[config.mk]
export PLATFORM = ihp-sg13g2
export DESIGN_NAME = cic_comb
export DESIGN_NICKNAME = d
export VERILOG_FILES = /design/src/rtl/cic_comb.sv
export SDC_FILE = /design/constraint.sdc
export NUM_CORES = 1
export LEC_CHECK = 0
export BUFFER_PORTS_ARGS = -buffer_cell sg13g2_buf_2
export CORE_MARGIN = 24
export CORE_UTILIZATION = 62
export CTS_CLUSTER_DIAMETER = 50
export CTS_CLUSTER_SIZE = 5
export DETAILED_ROUTE_END_ITERATION = 12
export GPL_TIMING_DRIVEN = 0
export PLACE_DENSITY = 0.79
export SYNTH_ARGS = -nofsm -noshare
export SYNTH_HDL_FRONTEND = slang
export SYNTH_SLANG_ARGS = --single-unit
[constraint.sdc]
create_clock -name clk -period 3.2 [get_ports clk]
set_clock_uncertainty 0.05 [all_clocks]
set_input_delay 0.64 -clock clk [delete_from_list [all_inputs] [get_ports clk]]
set_output_delay 0.64 -clock clk [all_outputs]
set_load 0.02 [all_outputs]
[src/rtl/cic_comb.sv]
// cic_comb: N cascaded comb stages y[n] = x[n] - x[n-M] at IW bits, then scaled to OW bits.
// Define CIC_COMB_ROUND_EN for round-half-up with positive saturation when OW < IW.
module cic_comb #(
  parameter int IW = 37,
  parameter int N  = 3,
  parameter int M  = 1,
  parameter int OW = 37
) (
  input  logic                 clk,
  input  logic                 rst,
  input  logic signed [IW-1:0] din,
  input  logic                 din_vld,
  output logic signed [OW-1:0] dout,
  output logic                 dout_vld
);

  localparam int SHIFT = IW - OW;

  logic signed [IW-1:0] r_stage [N];
  logic signed [IW-1:0] r_dly   [N][M];
  logic [N-1:0]         r_vld;
  logic signed [OW-1:0] r_dout;
  logic                 r_dout_vld;

  logic signed [IW-1:0] w_x [N];
  logic [N-1:0]         w_v;
  logic signed [OW-1:0] w_scaled;

  // Stage k consumes the previous stage's register and valid bit; stage 0 consumes din.
  always_comb begin
    w_v    = '0;
    w_x[0] = din;
    w_v[0] = din_vld;
    for (int unsigned k = 1; k < N; k++) begin
      w_x[k] = r_stage[k-1];
      w_v[k] = r_vld[k-1];
    end
  end

  always_ff @(posedge clk) begin
    if (!rst) begin
      r_vld      <= '0;
      r_dout     <= '0;
      r_dout_vld <= 1'b0;
      for (int unsigned k = 0; k < N; k++) begin
        r_stage[k] <= '0;
        for (int unsigned m = 0; m < M; m++) r_dly[k][m] <= '0;
      end
    end else begin
      for (int unsigned k = 0; k < N; k++) begin
        r_vld[k] <= w_v[k];
        if (w_v[k]) begin
          r_stage[k]  <= w_x[k] - r_dly[k][M-1];
          r_dly[k][0] <= w_x[k];
          for (int unsigned m = 1; m < M; m++) r_dly[k][m] <= r_dly[k][m-1];
        end
      end
      r_dout_vld <= r_vld[N-1];
      if (r_vld[N-1]) r_dout <= w_scaled;
    end
  end

`ifdef CIC_COMB_ROUND_EN
  if (SHIFT > 0) begin : g_round
    localparam logic [OW:0] MAXP = {1'b0, {OW{1'b1}}} >> 1;
    logic [OW:0] w_rnd;
    // (x + 2^(SHIFT-1)) >> SHIFT == floor(x / 2^SHIFT) + x[SHIFT-1]; only +2^(OW-1) can overflow.
    assign w_rnd    = {r_stage[N-1][IW-1], r_stage[N-1][IW-1:SHIFT]}
                    + {{OW{1'b0}}, r_stage[N-1][SHIFT-1]};
    assign w_scaled = (w_rnd[OW:OW-1] == 2'b01) ? MAXP[OW-1:0] : w_rnd[OW-1:0];
  end else begin : g_pass
    assign w_scaled = r_stage[N-1];
  end
`else
  assign w_scaled = r_stage[N-1][IW-1:SHIFT];
`endif

  assign dout     = r_dout;
  assign dout_vld = r_dout_vld;

endmodule

==> qor.tcl, run 1 <==
set qor(status) {complete, no violations}
set qor(routed_length_on_metal3_mm) 23.4
set qor(cts_setup_buffers) 0
set qor(syn-instance-count) 2239
set qor(clock_input_transition_at_the_sequential_cells_of_the_worst_setup_and_hold_paths_ns) 0.02
set qor(detail-route-antenna-nets) 0
set qor(ys_ff_latch) 263
set qor(finished_layout_cells) 2717
set qor(wirelength_metal2_mm) 32.8
set qor(ctsResizeCount) 0
set qor(number_of_global_route_vias_before_repair) 14800
set qor(drtPass1Iterations) 5
set qor(crit_chain) {buf_1 -> nand2b_1 -> a21oi_1 -> a221oi_1 -> buf_2 -> a221oi_1 -> or4_1 -> buf_1 -> a21oi_2 -> or4_1 -> buf_2 -> a221oi_1 -> or4_1 -> buf_1 -> nor4_1 -> nor3_1 -> xnor2_1 -> nand2_1 -> a21oi_1}
set qor(register_area_mm2) 0.0129
set qor(die_w_um) 270
set qor(fmax_mhz) 352
set qor(crit_path_top_delay_cell) {sg13g2_or4_1}
set qor(place.port_buffers) 55
set qor(cts.hold.buffers_added) 0
set qor(period_utilisation_layout_pct) 88.8
set qor(die_height_um) 270
set qor(floorplan.initialDensity_pct) 63.8
set qor(yosys_warnings) 1
set qor(post_dp_cell_area_mm2) 0.0335
set qor(multi_input_comb_area_mm2) 0.0152
set qor(layout.core_utilization_pct) 76.1
set qor(maxCapViolCount) 0
set qor(insertion_delay_ns) 0.33
set qor(grt_pass1_wl_mm) 94.7
set qor(largest_net_degree_at_the_start_of_global_routing) 9
set qor(routedWlPerCell_um) 22.3
set qor(cts_max_level) 3
set qor(final_cell_area_mm2) 0.0363
set qor(static-leakage-power_uw) 0.913
set qor(seq_area_frac_synth_pct) 42.3
set qor(max_stage_delay_ns) 0.22
set qor(worst_hold_path_type) {reg2reg}
set qor(total_die_area_mm2) 0.0727
set qor(max_slew_margin_pct) 85.3
set qor(post_synth_instance_area_mm2) 0.0304
set qor(finalWorstSetupSlack_ns) 0.358
set qor(clockRootBuffer) {sg13g2_buf_8}
set qor(grt.total_usage_pct) 10.8
set qor(core_region_area_mm2) 0.0477
set qor(grt_overflow_total) 0
set qor(min_delay_path_depth) 2
set qor(required_ns) 3.34
set qor(num_io_pins) 78
set qor(grt_antenna_before_repair) 0
set qor(syn_area_per_cell_um2) 13.6
set qor(synth_ff_type) {sg13g2_dfrbpq_1}
set qor(drc) 0
set qor(timing.setup.tns_ns) 0
set qor(globalplace.congestion) 0.503
set qor(p_per_area_mw_per_mm2) 276
set qor(rsz_0062_raised_after_global_routing) {no}
set qor(cts_tree) {done}
set qor(worst-setup-path-type) {in2reg}
set qor(worst-path-max-fanout) 7
set qor(route.metal4.wl_mm) 4.25
set qor(max_fanout_violation_count) 0
set qor(worstSetupEndpointType) {flop}
set qor(place.detailed.hpwl_mm) 48.0
set qor(slew_violations) 0
set qor(worst_slew_pin_slew_ns) 0.368
set qor(cts_sinks) 263
set qor(yosysUniqueCellTypes) 35
set qor(final_nets) 2747
set qor(arrival_ns) 2.99
set qor(finalSetupViolations) 0
set qor(number_of_antenna_cells_inserted) 0
set qor(area_growth_syn_to_layout_pct) 19.2
set qor(detailedPlace.worstSlack_ns) 0.0266
set qor(filler_cell_count) 2180
set qor(route.detailed.vias_per_inst) 5.70
set qor(final_layout_size_suffix_gt1_share_pct) 5.19
set qor(r2r_cells) 17
set qor(cts_made_buffers) 65
set qor(detailedRoute.firstIterationViolations) 1034
set qor(num_rows) 57
set qor(max-vdd-ir-drop_mv) 3.47
set qor(finalWorstPathRequiredPeriod_ns) 2.84
set qor(cp-start-kind) {input port}
set qor(timing_hold_violations_final) 0
set qor(place_inst) 2640
set qor(clock_path_buffers) 3
set qor(tapcell.inserted) 0
set qor(wl_mm) 60.5
set qor(routed-via-count) 15500
-- placed cells by master (no fill, tap or decap), drive strengths merged, types with 7 or more instances in the layout --
| cell type | instances |
|---|---|
| nand2b | 121 |
| and2 | 9 |
| nand3 | 23 |
| a221oi | 31 |
| nand3b | 7 |
| or2 | 14 |
| tiehi | 263 |
| inv | 85 |
| a21oi | 303 |
| dfrbpq | 263 |
| mux2 | 8 |
| buf | 461 |
| nand2 | 431 |
| nor2 | 182 |
| xnor2 | 116 |
| nor3 | 32 |
| nor2b | 118 |
| nor4 | 15 |
| a21o | 29 |
| o21ai | 135 |
| xor2 | 49 |
| a22oi | 8 |
-- report_power, final --
part | total (uW) | switching (uW) | internal [uW]
Clock | 3920 | 1160 | 2760
Sequential | 4700 | 41.7 | 4660
Combinational | 1400 | 827 | 568
Total | 10000 | 2030 | 7980
-- flip-flops by register name, summed over array words and instances (netlist names) --
signal	count
dout	37
r_stage	111
dout_vld	1
r_dly	111
r_vld	3
-- cells by family (layout without fill, tap and decap cells) --
family,count (synthesis),in the layout,synth area share (%)
flip-flops,263,263,42.3
multiplexers,8,8,0.477
other,1,263,0.0238
XOR/XNOR,165,165,7.87
AND/OR/NAND/NOR,966,966,25.6
buffers and inverters,330,546,7.65
AO/OA/AOI/OAI,506,506,16.1
-- Yosys cell counts (all sizes together), types with 8 or more instances --
cell type	count	share of area, %
dfrbpq	263	42
and2	9	0.27
a221oi	31	1.5
a21oi	303	9.1
mux2	8	0.48
xnor2	116	5.5
nor4	15	0.57
xor2	49	2.3
a21o	29	1.2
or2	14	0.42
inv	74	1.3
nand3	23	0.69
nand2	431	10
buf	256	6.3
nand2b	121	3.6
o21ai	135	4.0
nor3	32	0.95
nor2b	118	3.5
nor2	182	4.4
a22oi	8	0.29
-- final timing paths --
check	endpoint	slack (ns)	from
setup / recovery	r_stage[0][36]	0.36	din[1]
hold / removal	r_stage[2][16]	0.24	r_stage[2][16]
setup reg to reg	r_stage[2][36]	0.38	r_stage[1][0]
hold reg to reg	r_stage[2][16]	0.24	r_stage[2][16]
-- metrics by stage --
step | total power [uW] | hold WS [ns]
6_report | 10000 | 0.241
5_1_grt | 10300 | 0.255
4_1_cts | 10000 | 0.238
3_5_place_dp | 6100 | 0.231
3_3_place_gp | 6020 | 0.226
2_1_floorplan | 5800 | 0.217
-- area by class of cell --
| class | count | share of cell area (%) |
|---|---|---|
| inverter | 74 | 1.11 |
| timing repair buffer | 139 | 3.05 |
| buffer | 256 | 5.30 |
| clock buffer | 66 | 7.65 |
| tie | 263 | 5.26 |
| clock inverter | 11 | 0.180 |
| multi-input combinational | 1645 | 41.9 |
| sequential | 263 | 35.5 |
-- metal layers --
layer / global-route usage [%] / vias to the layer above / share of wire, %
Metal1: - / 8105 / -
Metal2: 29.0 / 6812 / 54
Metal3: 15.2 / 558 / 39
Metal4: 0.674 / 4 / 7.0
Metal5: 0 / - / 0.068
-- worst max-delay path: cells and delay by family --
family                    cells  cell delay [ns]
and+or+nand+nor               7             0.93
AOI/OAI and AO/OA             6             0.76
buffers and inverters         5             0.53
xor gates and xnor gates      1             0.14
Note: power is estimated with default switching activity, not from simulation.
==> run 2: changes to the inputs <==
--- a/config.mk
+++ b/config.mk
@@ -6,13 +6,15 @@
 export NUM_CORES = 1
 export LEC_CHECK = 0
 export BUFFER_PORTS_ARGS = -buffer_cell sg13g2_buf_2
+export CELL_PAD_IN_SITES_DETAIL_PLACEMENT = 1
+export CELL_PAD_IN_SITES_GLOBAL_PLACEMENT = 1
 export CORE_MARGIN = 24
-export CORE_UTILIZATION = 62
+export CORE_UTILIZATION = 35
 export CTS_CLUSTER_DIAMETER = 50
 export CTS_CLUSTER_SIZE = 5
 export DETAILED_ROUTE_END_ITERATION = 12
 export GPL_TIMING_DRIVEN = 0
-export PLACE_DENSITY = 0.79
+export PLACE_DENSITY = 0.59
 export SYNTH_ARGS = -nofsm -noshare
 export SYNTH_HDL_FRONTEND = slang
 export SYNTH_SLANG_ARGS = --single-unit
==> run 2 against run 1 <==
The run now ends with fanout limit unresolved; utilization shrank 32 points; non-clock buffer count unchanged; combinational power about the same; sequential cell count unchanged; power rose by 14%; largest power group is now the clock network.
==> qor.tcl, run 2 (same netlist as run 1, synthesis figures left out) <==
set qor(status) {finished with violations} ;# was complete, no violations
set qor(violated_checks) {fanout limit}
set qor(detailedRoute.firstIterationViolations) 615 ;# was 1034
set qor(globalplace.congestion) 0.487 ;# was 0.503
set qor(slew_violations) 0 ;# unchanged
set qor(routed-via-count) 14900 ;# was 15500
set qor(filler_cell_count) 6178 ;# was 2180
set qor(worst_slew_pin_slew_ns) 0.382 ;# was 0.368 ns
set qor(total_die_area_mm2) 0.118 ;# was 0.0727 mm2
set qor(drc) 0 ;# unchanged
set qor(p_per_area_mw_per_mm2) 305 ;# was 276 mW/mm2
set qor(groute.layer.metal3.usage_pct) 11.8 ;# was 15.2%
set qor(place.detailed.hpwl_mm) 57.6 ;# was 48.0 mm
set qor(wl_mm) 70.6 ;# was 60.5 mm
set qor(grt.total_usage_pct) 7.99 ;# was 10.8%
set qor(largest_net_degree_at_the_start_of_global_routing) 17 ;# was 9
set qor(grt_antenna_before_repair) 0 ;# unchanged
set qor(max_slew_margin_pct) 84.8 ;# was 85.3%
set qor(required_ns) 3.34 ;# about the same
set qor(finalSetupViolations) 0 ;# unchanged
set qor(grt_overflow_total) 0 ;# unchanged
set qor(die_w_um) 343 ;# was 270 um
set qor(insertion_delay_ns) 0.32 ;# was 0.33 ns
set qor(groute.layer.metal4.usage_pct) 0.0469 ;# was 0.674%
set qor(grt_pass1_wl_mm) 108 ;# was 94.7 mm
set qor(switching_share_pct) 20.6 ;# was 20.3%
set qor(finalWorstPathRequiredPeriod_ns) 2.97 ;# was 2.84 ns
set qor(layout_common_cells) {sg13g2_nand2_1, sg13g2_buf_1, sg13g2_a21oi_1} ;# unchanged
set qor(arrival_ns) 3.11 ;# was 2.99 ns
set qor(comb_power_share_pct) 12.5 ;# was 13.9%
set qor(timing_hold_violations_final) 0 ;# unchanged
set qor(clock_input_transition_at_the_sequential_cells_of_the_worst_setup_and_hold_paths_ns) 0.02 ;# about the same
set qor(cts_max_level) 4 ;# was 3
set qor(post_dp_cell_area_mm2) 0.0335 ;# unchanged
set qor(final_cell_area_mm2) 0.0374 ;# was 0.0363 mm2
set qor(detail-route-antenna-nets) 0 ;# unchanged
set qor(cts_setup_buffers) 0 ;# unchanged
set qor(clock_path_buffers) 3 ;# unchanged
set qor(period_utilisation_layout_pct) 92.8 ;# was 88.8%
set qor(route.detailed.vias_per_inst) 5.42 ;# was 5.70
set qor(max-vdd-ir-drop_mv) 15.5 ;# was 3.47 mV
set qor(groute.layer.metal2.usage_pct) 21.0 ;# was 29.0%
set qor(core_region_area_mm2) 0.0858 ;# was 0.0477 mm2
set qor(number_of_global_route_vias_before_repair) 15900 ;# was 14800
set qor(number_of_antenna_cells_inserted) 0 ;# unchanged
set qor(most_common_library_cell_in_the_layout_ignoring_fill_and_taps) {sg13g2_nand2_1} ;# unchanged
set qor(fmax_mhz) 337 ;# was 352 MHz
set qor(maxCapViolCount) 0 ;# unchanged
set qor(tapcell.inserted) 0 ;# unchanged
set qor(cts_sinks) 263 ;# unchanged
set qor(internal_portion_of_total_power_uw) 9080 ;# was 7980 uW
set qor(max_fanout_violation_count) 1 ;# was 0
set qor(static-leakage-power_uw) 2.96 ;# was 0.913 uW
set qor(rsz_0062_raised_after_global_routing) {no} ;# unchanged
set qor(clock_power_share_pct) 46.4 ;# was 39.2%
set qor(clockRootBuffer) {sg13g2_buf_16} ;# was sg13g2_buf_8
set qor(power.share.sequential_pct) 41.1 ;# was 46.9%
set qor(area_growth_syn_to_layout_pct) 23.0 ;# was 19.2%
set qor(worst_hold_path_type) {reg2reg} ;# unchanged
set qor(final_nets) 2763 ;# was 2747
set qor(worst-setup-path-type) {in2reg} ;# unchanged
set qor(num_rows) 77 ;# was 57
set qor(power.switching_uw) 2350 ;# was 2030 uW
set qor(final_layout_size_suffix_gt1_share_pct) 6.25 ;# was 5.19%
set qor(worst-path-max-fanout) 7 ;# unchanged
set qor(place.port_buffers) 55 ;# unchanged
set qor(routedWlPerCell_um) 25.6 ;# was 22.3 um
set qor(cp-start-kind) {input port} ;# unchanged
set qor(cts_tree) {done} ;# unchanged
set qor(die_height_um) 343 ;# was 270 um
set qor(cts_made_buffers) 81 ;# was 65
set qor(floorplan.initialDensity_pct) 35.5 ;# was 63.8%
set qor(drtPass1Iterations) 4 ;# was 5
set qor(num_io_pins) 78 ;# unchanged
set qor(timing.hold.ws_ns) 0.237 ;# was 0.241 ns
set qor(busiest_layer) {Metal2} ;# unchanged
set qor(worstSetupEndpointType) {flop} ;# unchanged
-- run 2: cell types whose count changed in the layout (fill, tap and decap cells not counted), sizes merged --
cell,delta
buf,+22
inv,+13
-- run 2: routing by layer --
metal	share of wire, %	vias to the layer above	routed length [um]
Metal1	-	8186	-
Metal2	58	6605	40800
Metal3	41	115	28600
Metal4	1.6	3	1160
Metal5	0.014	-	10
-- run 2: worst paths after layout --
check,from,to,slack [ns],depth (start not counted)
hold reg to reg,r_stage[2][35],r_stage[2][35],0.24,2
setup / recovery,din[1],r_stage[0][36],0.23,19
setup reg to reg,r_stage[1][0],r_stage[2][36],0.36,17
hold / removal,r_stage[2][35],r_stage[2][35],0.24,2
-- run 2: power groups by stage --
stage / combinational [uW] / clock, uW / sequential (uW)
after floorplan: 1070 / 0 / 4720
after global placement: 1380 / 0 / 4730
after detailed placement: 1440 / 0 / 4730
after CTS: 1450 / 5370 / 4700
after global routing: 1620 / 5530 / 4710
final: 1430 / 5300 / 4700
-- run 2: area by class of cell --
class | count | area, um2 | share of cell area, %
Tie cell | 263 | 1910 | 5.10
Clock inverter | 24 | 152 | 0.407
Clock buffer | 88 | 3840 | 10.3
Timing Repair Buffer | 139 | 1110 | 2.96
Sequential cell | 263 | 12900 | 34.4
Inverter | 74 | 403 | 1.08
Buffer | 256 | 1930 | 5.14
Multi-Input combinational cell | 1645 | 15200 | 40.7
-- run 2: per-stage QoR --
stage               power, uW  TNS, ns  util (%)  std cells  setup WS [ns]
global placement         6110  -0.0993      38.3       2556        -0.0901
finish                  11400        0      43.6       2752          0.231
global route            11900        0      43.6       2752         0.0122
CTS                     11500        0      43.6       2752          0.279
detailed placement       6180  -0.0994      39.0       2640        -0.0838
floorplan                5800        0         -       2501          0.441
-- run 2: what timing repair did --
action | in CTS | in global routing
endpoints found under the setup margin | 0 | 1
resized for setup | 0 | 0
endpoints found under the hold margin | 0 | 0
hold buffers | 0 | 0
-- run 2: critical path, cell delays in order --
cell and delay (ns):
sg13g2_buf_1 0.09, sg13g2_nand2b_1 0.09, sg13g2_a21oi_1 0.16, sg13g2_a221oi_1 0.11, sg13g2_buf_2 0.11, sg13g2_a221oi_1 0.20
sg13g2_or4_1 0.18, sg13g2_buf_1 0.11, sg13g2_a21oi_2 0.10, sg13g2_or4_1 0.24, sg13g2_buf_2 0.13, sg13g2_a221oi_1 0.15
sg13g2_or4_1 0.14, sg13g2_buf_1 0.12, sg13g2_nor4_1 0.07, sg13g2_nor3_1 0.18, sg13g2_xnor2_1 0.13, sg13g2_nand2_1 0.07
sg13g2_a21oi_1 0.07
==> run 3: changes to the inputs <==
--- a/config.mk
+++ b/config.mk
@@ -9,12 +9,12 @@
 export CELL_PAD_IN_SITES_DETAIL_PLACEMENT = 1
 export CELL_PAD_IN_SITES_GLOBAL_PLACEMENT = 1
 export CORE_MARGIN = 24
-export CORE_UTILIZATION = 35
+export CORE_UTILIZATION = 45
 export CTS_CLUSTER_DIAMETER = 50
 export CTS_CLUSTER_SIZE = 5
 export DETAILED_ROUTE_END_ITERATION = 12
 export GPL_TIMING_DRIVEN = 0
-export PLACE_DENSITY = 0.59
+export PLACE_DENSITY = 0.74
 export SYNTH_ARGS = -nofsm -noshare
 export SYNTH_HDL_FRONTEND = slang
 export SYNTH_SLANG_ARGS = --single-unit
==> run 3 against run 2 <==
The flow still finishes with violations (fanout limit); clock power down 3%; combinational power about the same; register-to-register slack worse by 0.03 ns; non-clock buffer count unchanged; critical endpoint is now r_stage[2][36]; largest cell class unchanged.
==> qor.tcl, run 3 (same netlist as run 1, synthesis figures left out) <==
set qor(cts_max_level) 4 ;# unchanged
set qor(worst_slew_pin_slew_ns) 0.407 ;# was 0.382 ns
set qor(die_w_um) 308 ;# was 343 um
set qor(maxCapViolCount) 0 ;# unchanged
set qor(timing_hold_violations_final) 0 ;# unchanged
set qor(wl_mm) 68.8 ;# was 70.6 mm
set qor(slew_violations) 0 ;# unchanged
set qor(globalplace.congestion) 0.466 ;# was 0.487
set qor(drc) 0 ;# unchanged
set qor(tapcell.inserted) 0 ;# unchanged
set qor(detailedPlace.worstSlack_ns) -0.0154 ;# was -0.0838 ns
set qor(worstSetupEndpointType) {flop} ;# unchanged
set qor(grt.total_usage_pct) 9.51 ;# was 7.99%
set qor(finalWorstPathRequiredPeriod_ns) 2.87 ;# was 2.97 ns
set qor(num_rows) 68 ;# was 77
set qor(worst-path-max-fanout) 4 ;# was 7
set qor(max_stage_delay_ns) 0.28 ;# was 0.24 ns
set qor(filler_cell_count) 4725 ;# was 6178
set qor(max_fanout_violation_count) 1 ;# unchanged
set qor(cts_made_buffers) 76 ;# was 81
set qor(detailedRoute.firstIterationViolations) 669 ;# was 615
set qor(place.port_buffers) 55 ;# unchanged
set qor(static-leakage-power_uw) 1.76 ;# was 2.96 uW
set qor(cts_sinks) 263 ;# unchanged
set qor(clock_path_buffers) 3 ;# unchanged
set qor(final_layout_size_suffix_gt1_share_pct) 5.99 ;# was 6.25%
set qor(ctsResizeCount) 0 ;# unchanged
set qor(status) {finished with violations} ;# unchanged
set qor(cp-start-kind) {flop} ;# was input port
set qor(required_ns) 3.41 ;# was 3.34 ns
set qor(groute.layer.metal4.usage_pct) 0.347 ;# was 0.0469%
set qor(place.detailed.hpwl_mm) 55.4 ;# was 57.6 mm
set qor(busiest_layer) {Metal2} ;# unchanged
set qor(finalWorstSetupSlack_ns) 0.325 ;# was 0.231 ns
set qor(layout_common_cells) {sg13g2_nand2_1, sg13g2_buf_1, sg13g2_a21oi_1} ;# unchanged
set qor(grt_overflow_total) 0 ;# unchanged
set qor(number_of_antenna_cells_inserted) 0 ;# unchanged
set qor(crit_path_top_delay_cell) {sg13g2_a22oi_1} ;# was sg13g2_or4_1
set qor(p_per_area_mw_per_mm2) 302 ;# was 305 mW/mm2
set qor(routedWlPerCell_um) 25.1 ;# was 25.6 um
set qor(crit_chain) {buf_2 -> nor2b_1 -> a21oi_1 -> a221oi_1 -> o21ai_1 -> a22oi_1 -> o21ai_1 -> buf_1 -> a221oi_1 -> or3_1 -> buf_1 -> a221oi_1 -> nor3_1 -> a221oi_1 -> o21ai_1 -> nand3b_1 -> a21oi_1} ;# was buf_1 -> nand2b_1 -> a21oi_1 -> a221oi_1 -> buf_2 -> a221oi_1 -> or4_1 -> buf_1 -> a21oi_2 -> or4_1 -> buf_2 -> a221oi_1 -> or4_1 -> buf_1 -> nor4_1 -> nor3_1 -> xnor2_1 -> nand2_1 -> a21oi_1
set qor(core_region_area_mm2) 0.0667 ;# was 0.0858 mm2
set qor(die_height_um) 308 ;# was 343 um
set qor(clockRootBuffer) {sg13g2_buf_8} ;# was sg13g2_buf_16
set qor(max_slew_margin_pct) 83.8 ;# was 84.8%
set qor(routed-via-count) 15300 ;# was 14900
set qor(clock_input_transition_at_the_sequential_cells_of_the_worst_setup_and_hold_paths_ns) 0.02 ;# about the same
set qor(fmax_mhz) 348 ;# was 337 MHz
set qor(route.detailed.vias_per_inst) 5.60 ;# was 5.42
set qor(max-vdd-ir-drop_mv) 15.1 ;# was 15.5 mV
set qor(cts.hold.buffers_added) 0 ;# unchanged
set qor(cts_setup_buffers) 0 ;# unchanged
set qor(worst_path_most_repeated_cell) {sg13g2_a221oi_1}
set qor(groute.layer.metal2.usage_pct) 25.4 ;# was 21.0%
set qor(number_of_global_route_vias_before_repair) 16000 ;# was 15900
set qor(floorplan.initialDensity_pct) 45.6 ;# was 35.5%
set qor(insertion_delay_ns) 0.40 ;# was 0.32 ns
set qor(total_die_area_mm2) 0.0949 ;# was 0.118 mm2
set qor(detail-route-antenna-nets) 0 ;# unchanged
set qor(rsz_0062_raised_after_global_routing) {no} ;# unchanged
set qor(drtPass1Iterations) 5 ;# was 4
set qor(cts_tree) {done} ;# unchanged
set qor(worst_hold_path_type) {reg2reg} ;# unchanged
set qor(area_growth_syn_to_layout_pct) 22.4 ;# was 23.0%
set qor(period_utilisation_layout_pct) 89.8 ;# was 92.8%
set qor(total_power_uw) 11200 ;# was 11400 uW
set qor(final_nets) 2758 ;# was 2763
set qor(grt_pass1_wl_mm) 106 ;# was 108 mm
set qor(timing.setup.tns_ns) 0 ;# unchanged
set qor(most_common_library_cell_in_the_layout_ignoring_fill_and_taps) {sg13g2_nand2_1} ;# unchanged
set qor(grt_antenna_before_repair) 0 ;# unchanged
set qor(finalSetupViolations) 0 ;# unchanged
set qor(num_io_pins) 78 ;# unchanged
set qor(groute.layer.metal3.usage_pct) 13.5 ;# was 11.8%
set qor(worst-setup-path-type) {reg2reg} ;# was in2reg
set qor(violated_checks) {fanout limit} ;# unchanged
set qor(largest_net_degree_at_the_start_of_global_routing) 17 ;# unchanged
set qor(arrival_ns) 3.08 ;# was 3.11 ns
## run 3: metrics by stage
step                      std cells  util (%)  hold slack [ns]  instance area, um2
final                          2739      55.8            0.234               37300
after global routing           2739      55.8            0.253               37300
after CTS                      2739      55.8            0.238               37300
after detailed placement       2640      50.1            0.232               33500
after global placement         2556      49.2            0.227               32800
after floorplan                2501         -            0.217               32300
## run 3: area by class of cell
class	count	area [um2]	share of cell area [%]
inverter	74	403	1.08
clock buffer	84	3720	9.99
tie	263	1910	5.12
clock inverter	15	96.2	0.258
sequential	263	12900	34.6
buffer	256	1930	5.17
multi-input combinational	1645	15200	40.8
timing repair buffer	139	1110	2.97
## run 3: power breakdown
group	internal, uW	total, uW	switching [uW]
registers	4660	4700	42.1
clock network	3730	5120	1390
logic	568	1430	859
total	8960	11200	2290
## run 3: path summary, 6_finish.rpt
kind,from,endpoint,slack [ns],cells after the start
max,r_stage[1][0],r_stage[2][36],0.33,17
min,r_stage[2][16],r_stage[2][16],0.23,2
max reg2reg,r_stage[1][0],r_stage[2][36],0.33,17
min reg2reg,r_stage[2][16],r_stage[2][16],0.23,2
## run 3: layer usage
| layer | routed length [um] | part of all wire (%) |
|---|---|---|
| Metal5 | 0 | 0 |
| Metal4 | 2330 | 3.4 |
| Metal3 | 26900 | 39 |
| Metal2 | 39500 | 57 |
## run 3: critical path: cells and delay by family (launching register included)
| kind | cells | cell delay, ns |
|---|---|---|
| AND/OR/NAND/NOR | 4 | 0.63 |
| buffers and inverters | 3 | 0.34 |
| flip-flops | 1 | 0.16 |
| AO/OA/AOI/OAI | 10 | 1.58 |
